[src/rtl/mul_div_unit.sv]
// Iterative 32-bit MULT/MULTU/DIV/DIVU unit with architectural HI/LO registers.
// Shift-add multiply and restoring divide, one bit per cycle, sign fix-up at the end.
module mul_div_unit #(
  parameter int unsigned WIDTH = 32
) (
  input  logic             clk,
  input  logic             rst,
  input  logic             start,
  input  logic [1:0]       op,
  input  logic [WIDTH-1:0] A,
  input  logic [WIDTH-1:0] B,
  input  logic             mthi,
  input  logic             mtlo,
  input  logic [WIDTH-1:0] wdata,
  output logic             busy,
  output logic             done,
  output logic             div_by_zero,
  output logic [WIDTH-1:0] hi,
  output logic [WIDTH-1:0] lo
);

  localparam int unsigned CW = $clog2(WIDTH);

  typedef enum logic [1:0] {S_IDLE, S_MUL, S_DIV, S_FIX} state_t;

  state_t             state;
  logic [CW-1:0]      count;
  logic [2*WIDTH-1:0] acc;
  logic [WIDTH-1:0]   opd;
  logic               is_div;
  logic               zero_div;
  logic               neg_q;
  logic               neg_r;

  logic               sign_a, sign_b;
  logic [WIDTH-1:0]   abs_a, abs_b;
  logic [WIDTH:0]     mul_sum;
  logic [WIDTH:0]     div_sh;
  logic               div_ge;
  logic [WIDTH-1:0]   div_rem;
  logic [2*WIDTH-1:0] prod_fix;
  logic [WIDTH-1:0]   q_fix, r_fix;

  always_comb begin
    sign_a = ~op[0] & A[WIDTH-1];
    sign_b = ~op[0] & B[WIDTH-1];
    abs_a  = sign_a ? -A : A;
    abs_b  = sign_b ? -B : B;
  end

  // acc doubles as {partial product, multiplier} or {remainder, dividend/quotient}.
  always_comb begin
    mul_sum  = {1'b0, acc[2*WIDTH-1:WIDTH]} + (acc[0] ? {1'b0, opd} : '0);
    div_sh   = acc[2*WIDTH-1:WIDTH-1];
    div_ge   = div_sh >= {1'b0, opd};
    div_rem  = div_ge ? (div_sh[WIDTH-1:0] - opd) : div_sh[WIDTH-1:0];
    prod_fix = neg_q ? -acc : acc;
    q_fix    = neg_q ? -acc[WIDTH-1:0] : acc[WIDTH-1:0];
    r_fix    = neg_r ? -acc[2*WIDTH-1:WIDTH] : acc[2*WIDTH-1:WIDTH];
  end

  always_ff @(posedge clk or posedge rst) begin
    if (rst) begin
      state       <= S_IDLE;
      count       <= '0;
      acc         <= '0;
      opd         <= '0;
      is_div      <= 1'b0;
      zero_div    <= 1'b0;
      neg_q       <= 1'b0;
      neg_r       <= 1'b0;
      busy        <= 1'b0;
      done        <= 1'b0;
      div_by_zero <= 1'b0;
      hi          <= '0;
      lo          <= '0;
    end else begin
      done <= 1'b0;
      unique case (state)
        S_IDLE: begin
          if (start) begin
            is_div      <= op[1];
            neg_q       <= sign_a ^ sign_b;
            neg_r       <= sign_a;
            count       <= '0;
            busy        <= 1'b1;
            div_by_zero <= 1'b0;
            if (op[1] && (B == '0)) begin
              zero_div <= 1'b1;
              acc      <= {{WIDTH{1'b0}}, A};
              state    <= S_FIX;
            end else begin
              zero_div <= 1'b0;
              opd      <= op[1] ? abs_b : abs_a;
              acc      <= {{WIDTH{1'b0}}, (op[1] ? abs_a : abs_b)};
              state    <= op[1] ? S_DIV : S_MUL;
            end
          end else begin
            if (mthi) hi <= wdata;
            if (mtlo) lo <= wdata;
          end
        end
        S_MUL: begin
          acc   <= {mul_sum, acc[WIDTH-1:1]};
          count <= count + 1'b1;
          if (count == CW'(WIDTH - 1)) state <= S_FIX;
        end
        S_DIV: begin
          acc   <= {div_rem, acc[WIDTH-2:0], div_ge};
          count <= count + 1'b1;
          if (count == CW'(WIDTH - 1)) state <= S_FIX;
        end
        S_FIX: begin
          if (zero_div) begin
            lo          <= '1;
            hi          <= acc[WIDTH-1:0];
            div_by_zero <= 1'b1;
          end else if (is_div) begin
            lo <= q_fix;
            hi <= r_fix;
          end else begin
            {hi, lo} <= prod_fix;
          end
          done  <= 1'b1;
          busy  <= 1'b0;
          state <= S_IDLE;
        end
        default: state <= S_IDLE;
      endcase
    end
  end

endmodule

[config.mk]
export PLATFORM = ihp-sg13g2
export DESIGN_NAME = mul_div_unit
export DESIGN_NICKNAME = d
export VERILOG_FILES = /design/src/rtl/mul_div_unit.sv
export SDC_FILE = /design/constraint.sdc
export NUM_CORES = 1
export LEC_CHECK = 0
export BUFFER_PORTS_ARGS = -buffer_cell sg13g2_buf_2
export CORE_UTILIZATION = 65
export CTS_CLUSTER_DIAMETER = 150
export DETAILED_ROUTE_END_ITERATION = 8
export GPL_ROUTABILITY_DRIVEN = 0
export PLACE_DENSITY = 0.87
export SYNTH_ARGS = -nofsm -noshare
export SYNTH_HDL_FRONTEND = slang
export SYNTH_SLANG_ARGS = --single-unit
[constraint.sdc]
create_clock -name clk -period 9.89 [get_ports clk]
set_clock_uncertainty 0.1 [all_clocks]
set_input_delay 0.989 -clock clk [delete_from_list [all_inputs] [get_ports clk]]
set_output_delay 0.989 -clock clk [all_outputs]
set_load 0.05 [all_outputs]
# Word level (Yosys, flattened, before mapping)
# Index checks and enable logic that the tools add are counted.
# totals
reg_bits,174
# classes
n_reduce_logical,16
eq_ne,10
addsub,8
bitwise_logic,5
n_mux,36
order_cmp,1
# ops
cell,n
$mux 32,17
$pmux 64 s3,1
$mux 64,2
$neg 32->32,4
$pmux 32 s2,2
$neg 64->64,1
$add 32x32->33,1
$ge 33x32->1,1
$logic_not 32->1,1
$sub 32x32->32,1
$reduce_and 3->1,4
$ne 2x2->1 const B,5
$pmux 5 s2,1
$reduce_and 2->1,5
$mux 2,4
$pmux 2 s3,1
$add 5x1->5 const B,1
$eq 5x5->1 const B,1
$mux 1,5
$mux 5,1
$eq 2x2->1 const B,2
$pmux 1 s2,2
$reduce_bool 2->1,2
$reduce_bool 3->1,1
8 further kinds,10

# Longest topological paths before layout
# Gate-level depths: netlist of the first run.
# logic_depth
depth_word,7
mapped_depth,23
ltp_nobuf,15

# Worst setup path after synthesis of the first run
# No wires, ideal clock.
# synth_timing
kind,input to register
from,in B[0]
to,reg acc[3]
slack_ns,6.422
path_stages,20
arrival_ns,3.229
n_path_buf,7
setup_time_ns,0.139
path_cell_list,buf_4 -> nor4_2 -> nand4_1 -> nor4_2 -> nand4_1 -> buf_2 -> nor4_2 -> nand3_1 -> buf_4 -> or4_1 -> buf_2 -> nor4_2 -> nor2b_2 -> buf_8 -> nand2b_2 -> buf_8 -> buf_16 -> nor2_1 -> xnor2_1 -> a221oi_1
# synth_between
elab_chain_cells,6
# synth_rtl
element,line,rtl
"start, declared",11,"input logic [WIDTH-1:0] B,"
$neg 32->32,48,abs_b = sign_b ? -B : B;
$mux 32,48,
$mux 32,95,"acc <= {{WIDTH{1'b0}}, (op[1] ? abs_a : abs_b)};"
$mux 32 (*),88,if (op[1] && (B == '0)) begin
$mux 64 (*),81,if (start) begin
$pmux 64 s3 (*),79,unique case (state)
"end signal, assigned",90,"acc <= {{WIDTH{1'b0}}, A};"
"end signal, assigned",95,
"end signal, assigned",104,"acc <= {mul_sum, acc[WIDTH-1:1]};"
"end, declared",28,logic [2*WIDTH-1:0] acc;
# Every way passes the cells marked *; elsewhere a longest branch is shown, timed or not. The select of a mux whose other input is x is not followed.
# A chain may end at the register's enable or synchronous reset.

# Worst setup path after layout of the first run
# layout_timing
from,in B[0]
to,reg opd[19]
# layout_between
elab_chain_cells,4
# layout_rtl
element,line,rtl
"parallel branches: the longest is 4 deep, another holds $neg 32->32",-,
"end signal, assigned",94,opd <= op[1] ? abs_b : abs_a;
"end, declared",29,logic [WIDTH-1:0] opd;
# Parallel ways; which one is timed is not known.

==> out/qor.yml, run 1 <==
p_clk_frac: 0.138
antenna_found_initial: 0
leakage_nw: 1090
critical_path.max_stage_delay_ns: 0.30
drv_fanout: 1
seqPwrFrac: 0.327
ctsLongestPathBuffers: 3
crit_arrival_ns: 4.38
reg2reg_setup_slack_ns: 5.92
netlist_area_um2: 30700
fin_util: 0.700
critPathBufInv: 5
die-width_um: 252
outcome: "finished, violations left"
holdPathStages: 2
netlist-cell-type-count: 38
drc: 0
nWellTaps: 0
synth_common_cells: "315 x o21ai_1, 247 x buf_1, 240 x nand2_1"
slew_headroom: 0.721
rsz0062_at_grt: "false"
fmax_ghz: 0.236
wl_metal4_mm: 8.83
dp_cells: 2513
cts_num_sinks: 174
final_nets: 2667
clkLatencyLatePin_ns: 0.38
setup_tns_ns: 0
vdd_drop_max_uv: 5370
finalHoldViolations: 0
io_pins: 170
wl_per_cell_um: 30.7
antenna_cells: 0
regArea_um2: 8520
hold_class: "reg -> reg"
overflow: 0
core_area_um2: 46700
drv_cap: 0
grt_max_degree: 17
final-max-slew-violation-count: 0
cts-resized-gates: 0
layout-drive-gt1-share: 0.0978
routed_wl_mm: 79.1
ys.flop_type: "dfrbpq_1"
metal2Wirelength_mm: 34.8
intPower_mw: 3.00
path_clk_slew_ns: 0.03
r2r-end: "acc[37]"
worst_slew_pin_slew_ns: 0.700
cp-end-kind: "register"
dp_hpwl_mm: 63.0
crit_family: "simple AND/OR/NAND/NOR gates"
synth.avg_cell_area_um2: 12.6
rows: 57
dr_wl_metal3_mm: 34.8
drt-pass1-iter-count: 5
cts-root-buf: "buf_8"
grt_usage: 0.160
slowest_stage: "nand4_1"
cp_cell_sequence: "buf_2, nor4_2, nand4_1, nor4_2, nand4_1, nor4_2, nand3_1, or4_1, nor4_2, nor2b_2, nand2_1, nand2_1, buf_1, buf_1, buf_1, buf_1, mux2_1"
vias_per_cell: 7.25
drtIter0Drc: 2204
critPathLaunchType: "primary input"
ctsHoldBuffers: 0
critPathMaxFanout: 8
synth_most_common_cell: "o21ai_1"
violations: "max-fanout violations"
grt_pass1_wl_mm: 121
drtAntennaViolNets: 0
io_buffers: 169
fill_cells: 2221
worstHoldEndpoint: "lo[17]"
period_needed_ns: 4.23
finalCritPeriodShare: 0.428
start_util: 0.657
die_area_um2: 63700
worstRegToRegCells: 17
grt_pass1_vias: 17400
synth_top_area_share: 0.278
cts_tree: "done"
startpoint: "B[0]"
worstSetupPathType: "in -> reg"
p_sw_frac: 0.437
ys_seq_area_frac: 0.278
via_count: 18700
die_h_um: 252
powerDensity_nw_per_um2: 163
placed_cell_area_um2: 31100
area.growth.synth_to_final_pct: 6.57
yosys-top-cells-area: "dfrbpq_1 28%, o21ai_1 9.3%, xnor2_1 7.8%"
min-delay-start: "lo[17]"
synthCells: 2432
yosysTopAreaCell: "dfrbpq_1"
ys_ff_latch: 174
synth_nets: 2535
synth-warning-count: 1
power.net_switching_mw: 2.32
htreeDepth: 5
cts_buffers: 49
regToRegStartpoint: "opd[0]"
finalNonFillerCells: 2576
comb_power_share: 0.535
cts_setup_buffers: 0
multi_input_area_um2: 18800
finish.instance_area_um2: 32700
setup-violations-final: 0
worst_ep_required_time_ns: 10.04
-- sequential cells by signal (all words and copies together), names as in the netlist --
signal	count
count	5
neg_r	1
lo	32
state	2
hi	32
neg_q	1
busy	1
div_by_zero	1
acc	64
is_div	1
zero_div	1
done	1
opd	32
-- worst max-delay path by stage --
stage	end	slack (ns)	depth (start not counted)
2_1_floorplan	acc[0]	5.64	1
3_3_place_gp	opd[19]	5.55	17
3_5_place_dp	opd[19]	5.37	17
4_1_cts	opd[19]	5.75	17
5_1_grt	opd[19]	5.45	17
6_report	opd[19]	5.66	17
-- per-layer routing --
metal,vias to the layer above,share of wire,track usage
Metal1,8632,-,-
Metal5,-,0.0071,0.000806
Metal2,8623,0.44,0.385
Metal4,43,0.11,0.0198
Metal3,1372,0.44,0.249
-- placed cells by master, fill, tap and decap left out, types with 33 or more instances in the layout --
cell	count
o21ai_1	315
nand2_1	240
buf_1	235
nor2_1	230
dfrbpq_1	174
buf_2	169
xnor2_1	165
a21oi_1	141
inv_1	118
a221oi_1	96
xor2_1	80
nand2b_1	72
a22oi_1	70
nor3_1	63
nand3_1	53
a21o_1	44
mux2_1	44
nor2b_1	37
and2_1	36
buf_8	33
-- logic make-up after synthesis --
logic type                after synthesis  share of synthesized area
and+or+nand+nor                       874                      0.247
AOI/OAI and AO/OA                     667                      0.224
buffers and inverters                 428                      0.110
xor gates and xnor gates              245                      0.116
DFF                                   174                      0.278
muxes                                  44                     0.0260
-- layout make-up --
| class | count | share of cell area |
|---|---|---|
| Multi-Input combinational cell | 1830 | 0.575 |
| Clock buffer | 49 | 0.0460 |
| Timing Repair Buffer | 404 | 0.0990 |
| Clock inverter | 14 | 0.00233 |
| Sequential cell | 174 | 0.261 |
| Inverter | 105 | 0.0175 |
-- power groups by stage --
stage / Sequential, mW / Clock (mW) / Combinational, mW
3_3_place_gp: 1.72 / 0 / 2.64
4_1_cts: 1.73 / 0.728 / 2.77
5_1_grt: 1.77 / 0.761 / 3.07
3_5_place_dp: 1.73 / 0 / 2.74
2_1_floorplan: 1.70 / 0 / 2.16
6_report: 1.74 / 0.732 / 2.85
-- worst register-to-register path: cells and delay by family, from the launching register on --
family          cells  stage delay (ns)
xor+xnor            1             0.11
compound gates      6             1.33
flops               1             0.26
simple gates        8             1.65
buf+inv             2             0.40
-- stage by stage --
stage	hold WS [ns]	setup WS, ns	total power, mW
floorplan	0.183	5.64	3.87
global placement	0.174	5.55	4.37
detailed placement	0.178	5.37	4.47
CTS	0.185	5.75	5.23
global route	0.193	5.45	5.60
finish	0.187	5.66	5.32
(Power assumes the default switching activity.)
==> inputs of run 2 (changes only) <==
--- a/config.mk
+++ b/config.mk
@@ -6,11 +6,11 @@
 export NUM_CORES = 1
 export LEC_CHECK = 0
 export BUFFER_PORTS_ARGS = -buffer_cell sg13g2_buf_2
-export CORE_UTILIZATION = 65
+export CORE_UTILIZATION = 62
 export CTS_CLUSTER_DIAMETER = 150
 export DETAILED_ROUTE_END_ITERATION = 8
 export GPL_ROUTABILITY_DRIVEN = 0
-export PLACE_DENSITY = 0.87
+export PLACE_DENSITY = 0.83
 export SYNTH_ARGS = -nofsm -noshare
 export SYNTH_HDL_FRONTEND = slang
 export SYNTH_SLANG_ARGS = --single-unit
==> constraint.sdc (replaced) <==
create_clock -name clk -period 4.2 [get_ports clk]
set_clock_uncertainty 0.1 [all_clocks]
set_input_delay 0.42 -clock clk [delete_from_list [all_inputs] [get_ports clk]]
set_output_delay 0.42 -clock clk [all_outputs]
set_load 0.05 [all_outputs]
==> out/qor.yml, run 2 (synthesized netlist as in run 1, its figures left out) <==
outcome: "finished, violations left"
violations: "max-fanout violations"
drtAntennaViolNets: 0
cp-end-kind: "register"
grt_pass1_wl_mm: 122
placed_cell_area_um2: 31200
cts-root-buf: "buf_8"
die_h_um: 257
path_clk_slew_ns: 0.03
finalHoldViolations: 0
slowest_stage: "nor4_1"
grt_max_degree: 17
rsz0062_at_grt: "false"
crit_path_frequent_cell: "or4_1"
rows: 58
largest_register_ffs: 64
via_count: 18600
wl_per_cell_um: 31.3
dp_hpwl_mm: 65.1
drv_cap: 0
fmax_ghz: 0.274
slew_headroom: 0.749
final_cell_mix: "315 x o21ai_1, 240 x nand2_1, 238 x buf_1, 230 x nor2_1, 174 x dfrbpq_1"
worstSetupPathType: "reg -> reg"
htreeDepth: 5
critPathLaunchType: "register"
startpoint: "acc[0]"
setup_tns_ns: 0
ctsHoldBuffers: 0
critPathMaxFanout: 7
final_common_cell: "o21ai_1"
clkLatencyLatePin_ns: 0.38
grt_usage: 0.157
ctsLongestPathBuffers: 3
worst_slew_pin_slew_ns: 0.629
io_buffers: 169
cts_setup_buffers: 0
final-max-slew-violation-count: 0
cp_cell_sequence: "or4_1, nor4_2, nand4_1, nand3b_1, or4_1, or4_1, or4_1, nand2b_2, and2_1, nor4_1, nand2_2, nor2_1, a22oi_1, nand4_1"
start_util: 0.631
core_area_um2: 48600
crit_family: "simple AND/OR/NAND/NOR gates"
crit_arrival_ns: 3.80
timing.hold.ws_ns: 0.157
io_pins: 170
drtIter0Drc: 2009
finalCritPeriodShare: 0.870
finalNonFillerCells: 2581
top_register: "acc"
period_needed_ns: 3.65
cts_tree: "done"
antenna_found_initial: 0
drc: 0
final_nets: 2672
routed_wl_mm: 80.7
vdd_drop_max_uv: 8060
nWellTaps: 0
die-width_um: 257
dp_cells: 2518
setup-violations-final: 0
regArea_um2: 8520
cts_num_sinks: 174
critPathBufInv: 0
grt_pass1_vias: 17300
multi_input_area_um2: 18800
cts_buffers: 49
critical_path.max_stage_delay_ns: 0.52
regToRegStartpoint: "acc[0]"
worst_ep_required_time_ns: 4.35
finalWorstSetupSlack_ns: 0.548
layout-drive-gt1-share: 0.0984
hold_class: "in -> reg"
leakage_nw: 1180
drv_fanout: 1
cts-resized-gates: 0
area.growth.synth_to_final_pct: 6.75
powerDensity_nw_per_um2: 383
overflow: 0
drt-pass1-iter-count: 5
vias_per_cell: 7.22
finish.instance_area_um2: 32800
antenna_cells: 0
post-place-ws_ns: 0.646
min-delay-start: "wdata[31]"
die_area_um2: 66300
fill_cells: 2467
run 2: power breakdown:
group | internal, mW | switching, mW | total [mW]
Sequential | 3.37 | 0.698 | 4.07
Clock | 1.14 | 0.601 | 1.74
Combinational | 2.57 | 4.18 | 6.75
Total | 7.08 | 5.48 | 12.6
run 2: worst paths after layout:
kind | end | slack (ns) | depth (start not counted)
setup / recovery | hi[26] | 0.55 | 14
hold / removal | lo[31] | 0.16 | 3
setup reg to reg | hi[26] | 0.55 | 14
hold reg to reg | lo[17] | 0.19 | 2
max in group asynchronous | hi[27] | 2.54 | 6
min in group asynchronous | acc[5] | 0.37 | 2
run 2: routing by layer:
layer | up-vias | track usage | wire length (µm)
Metal5 | - | 0 | 419
Metal4 | 53 | 0.0202 | 8930
Metal3 | 1333 | 0.250 | 36000
Metal2 | 8600 | 0.373 | 35400
Metal1 | 8652 | - | -
run 2: final cells by class:
class,instances,share of cell area
Clock buffer,49,0.0459
Clock inverter,14,0.00233
Inverter,105,0.0175
Multi-Input combinational cell,1830,0.574
Sequential cell,174,0.260
Timing Repair Buffer,409,0.101
run 2: tightest hold or removal path, cell delays in order:
cell	delay, ns
buf_2	0.06
nor3_1	0.04
a221oi_1	0.05
run 2: per-stage QoR:
step / power [mW] / util
2_1_floorplan: 9.11 / -
3_3_place_gp: 10.4 / 0.641
3_5_place_dp: 10.6 / 0.641
4_1_cts: 12.4 / 0.674
5_1_grt: 13.2 / 0.674
6_report: 12.6 / 0.674
==> inputs of run 3 (changes only) <==
--- a/config.mk
+++ b/config.mk
@@ -11,6 +11,7 @@
 export DETAILED_ROUTE_END_ITERATION = 8
 export GPL_ROUTABILITY_DRIVEN = 0
 export PLACE_DENSITY = 0.83
+export RECOVER_POWER = 25
 export SYNTH_ARGS = -nofsm -noshare
 export SYNTH_HDL_FRONTEND = slang
 export SYNTH_SLANG_ARGS = --single-unit
==> out/qor.yml, run 3 (synthesized netlist as in run 1, its figures left out) <==
leakage_nw: 1180
worstSetupPathType: "reg -> reg"
largest_register_ffs: 64
regToRegStartpoint: "acc[0]"
placed_cell_area_um2: 31200
die_h_um: 257
drt-pass1-iter-count: 5
setup-violations-final: 0
worstHoldEndpoint: "lo[31]"
metal2Wirelength_mm: 35.5
nWellTaps: 0
min-delay-start: "wdata[31]"
drtAntennaViolNets: 0
final_nets: 2672
overflow: 0
top_register: "acc"
slew_headroom: 0.754
cts_num_sinks: 174
p_clk_frac: 0.139
critical_path.max_stage_delay_ns: 0.51
cts_buffers: 49
dr_wl_metal3_mm: 35.9
fill_cells: 2476
outcome: "finished, violations left"
final_cell_mix: "315 x o21ai_1, 253 x buf_1, 240 x nand2_1, 230 x nor2_1, 174 x dfrbpq_1"
dp_hpwl_mm: 65.1
routed.top_layer: "Metal5"
worst_ep_required_time_ns: 4.35
cp_cell_sequence: "or4_1, nor4_2, nand4_1, nand3b_1, or4_1, or4_1, or4_1, nand2b_2, and2_1, nor4_1, nand2_2, nor2_1, a22oi_1, nand4_1"
slowest_stage: "nor4_1"
antenna_cells: 0
wl_per_cell_um: 31.3
area.growth.synth_to_final_pct: 6.66
final_common_cell: "o21ai_1"
period_needed_ns: 3.65
io_pins: 170
finish.instance_area_um2: 32700
holdPathStages: 3
critPathLaunchType: "register"
powerDensity_nw_per_um2: 383
fmax_ghz: 0.274
layout-drive-gt1-share: 0.0926
comb_power_share: 0.537
cp-end-kind: "register"
power.net_switching_mw: 5.47
critPathMaxFanout: 7
seqPwrFrac: 0.324
worst_slew_pin_slew_ns: 0.617
cts_setup_buffers: 0
io_buffers: 169
drv_fanout: 1
intPower_mw: 7.07
via_count: 18600
htreeDepth: 5
ctsHoldBuffers: 0
final-max-slew-violation-count: 0
drtIter0Drc: 1914
core_area_um2: 48600
worstRegToRegCells: 14
finalHoldViolations: 0
routed_wl_mm: 80.7
start_util: 0.631
cts-resized-gates: 0
r2r-end: "hi[26]"
path_clk_slew_ns: 0.03
finalCritPeriodShare: 0.870
ctsLongestPathBuffers: 3
grt_usage: 0.157
grt_pass1_wl_mm: 122
violations: "max-fanout violations"
die_area_um2: 66300
hold_class: "in -> reg"
grt_max_degree: 17
rsz0062_at_grt: "false"
antenna_found_initial: 0
cts-root-buf: "buf_8"
grt_pass1_vias: 17300
p_sw_frac: 0.436
rows: 58
clkLatencyLatePin_ns: 0.38
vdd_drop_max_uv: 8000
post-place-ws_ns: 0.646
setup_tns_ns: 0
die-width_um: 257
vias_per_cell: 7.22
drv_cap: 0
crit_arrival_ns: 3.80
reg2reg_setup_slack_ns: 0.55
wl_metal4_mm: 8.89
cts_tree: "done"
crit_path_frequent_cell: "or4_1"
finalWorstSetupSlack_ns: 0.546
drc: 0
[run 3: worst max-delay path by stage]
stage	startpoint	endpoint	slack, ns
2_1_floorplan	rst	acc[0]	0.52
3_3_place_gp	B[0]	opd[16]	0.77
3_5_place_dp	B[0]	opd[16]	0.65
5_1_grt	acc[2]	hi[26]	0.33
4_1_cts	acc[2]	hi[26]	0.67
6_report	acc[0]	hi[26]	0.55
[run 3: area by class of cell]
class	instances	area (µm²)	share of cell area
Multi-Input combinational cell	1830	18800	0.574
Clock buffer	49	1500	0.0459
Timing Repair Buffer	409	3270	0.0998
Sequential cell	174	8520	0.260
Inverter	105	573	0.0175
Clock inverter	14	76.2	0.00233
[run 3: worst max-delay path, delay by kind of cell, from the launching register on]
kind	cells	cell delay, ns
AOI/OAI and AO/OA	1	0.10
and+or+nand+nor	13	3.07
DFF	1	0.25
[run 3: per-stage QoR]
| step | util | instances | hold slack (ns) | power, mW |
|---|---|---|---|---|
| after global routing | 0.673 | 2581 | 0.122 | 13.2 |
| after CTS | 0.674 | 2581 | 0.119 | 12.4 |
| after global placement | 0.641 | 2518 | 0.174 | 10.4 |
| after detailed placement | 0.641 | 2518 | 0.188 | 10.6 |
| final | 0.673 | 2581 | 0.156 | 12.5 |
| after floorplan | - | 2432 | 0.183 | 9.11 |
[run 3: power by group through the flow]
stage	clock (mW)	combinational [mW]	sequential, mW
after detailed placement	0	6.53	4.05
after global routing	1.80	7.29	4.13
after global placement	0	6.38	4.02
final	1.74	6.74	4.06
after CTS	1.73	6.59	4.04
after floorplan	0	5.10	4.01
[run 3: metal layers]
layer / up-vias / global-route usage
Metal1: 8648 / -
Metal2: 8592 / 0.373
Metal3: 1350 / 0.250
Metal4: 44 / 0.0202
Metal5: - / 0
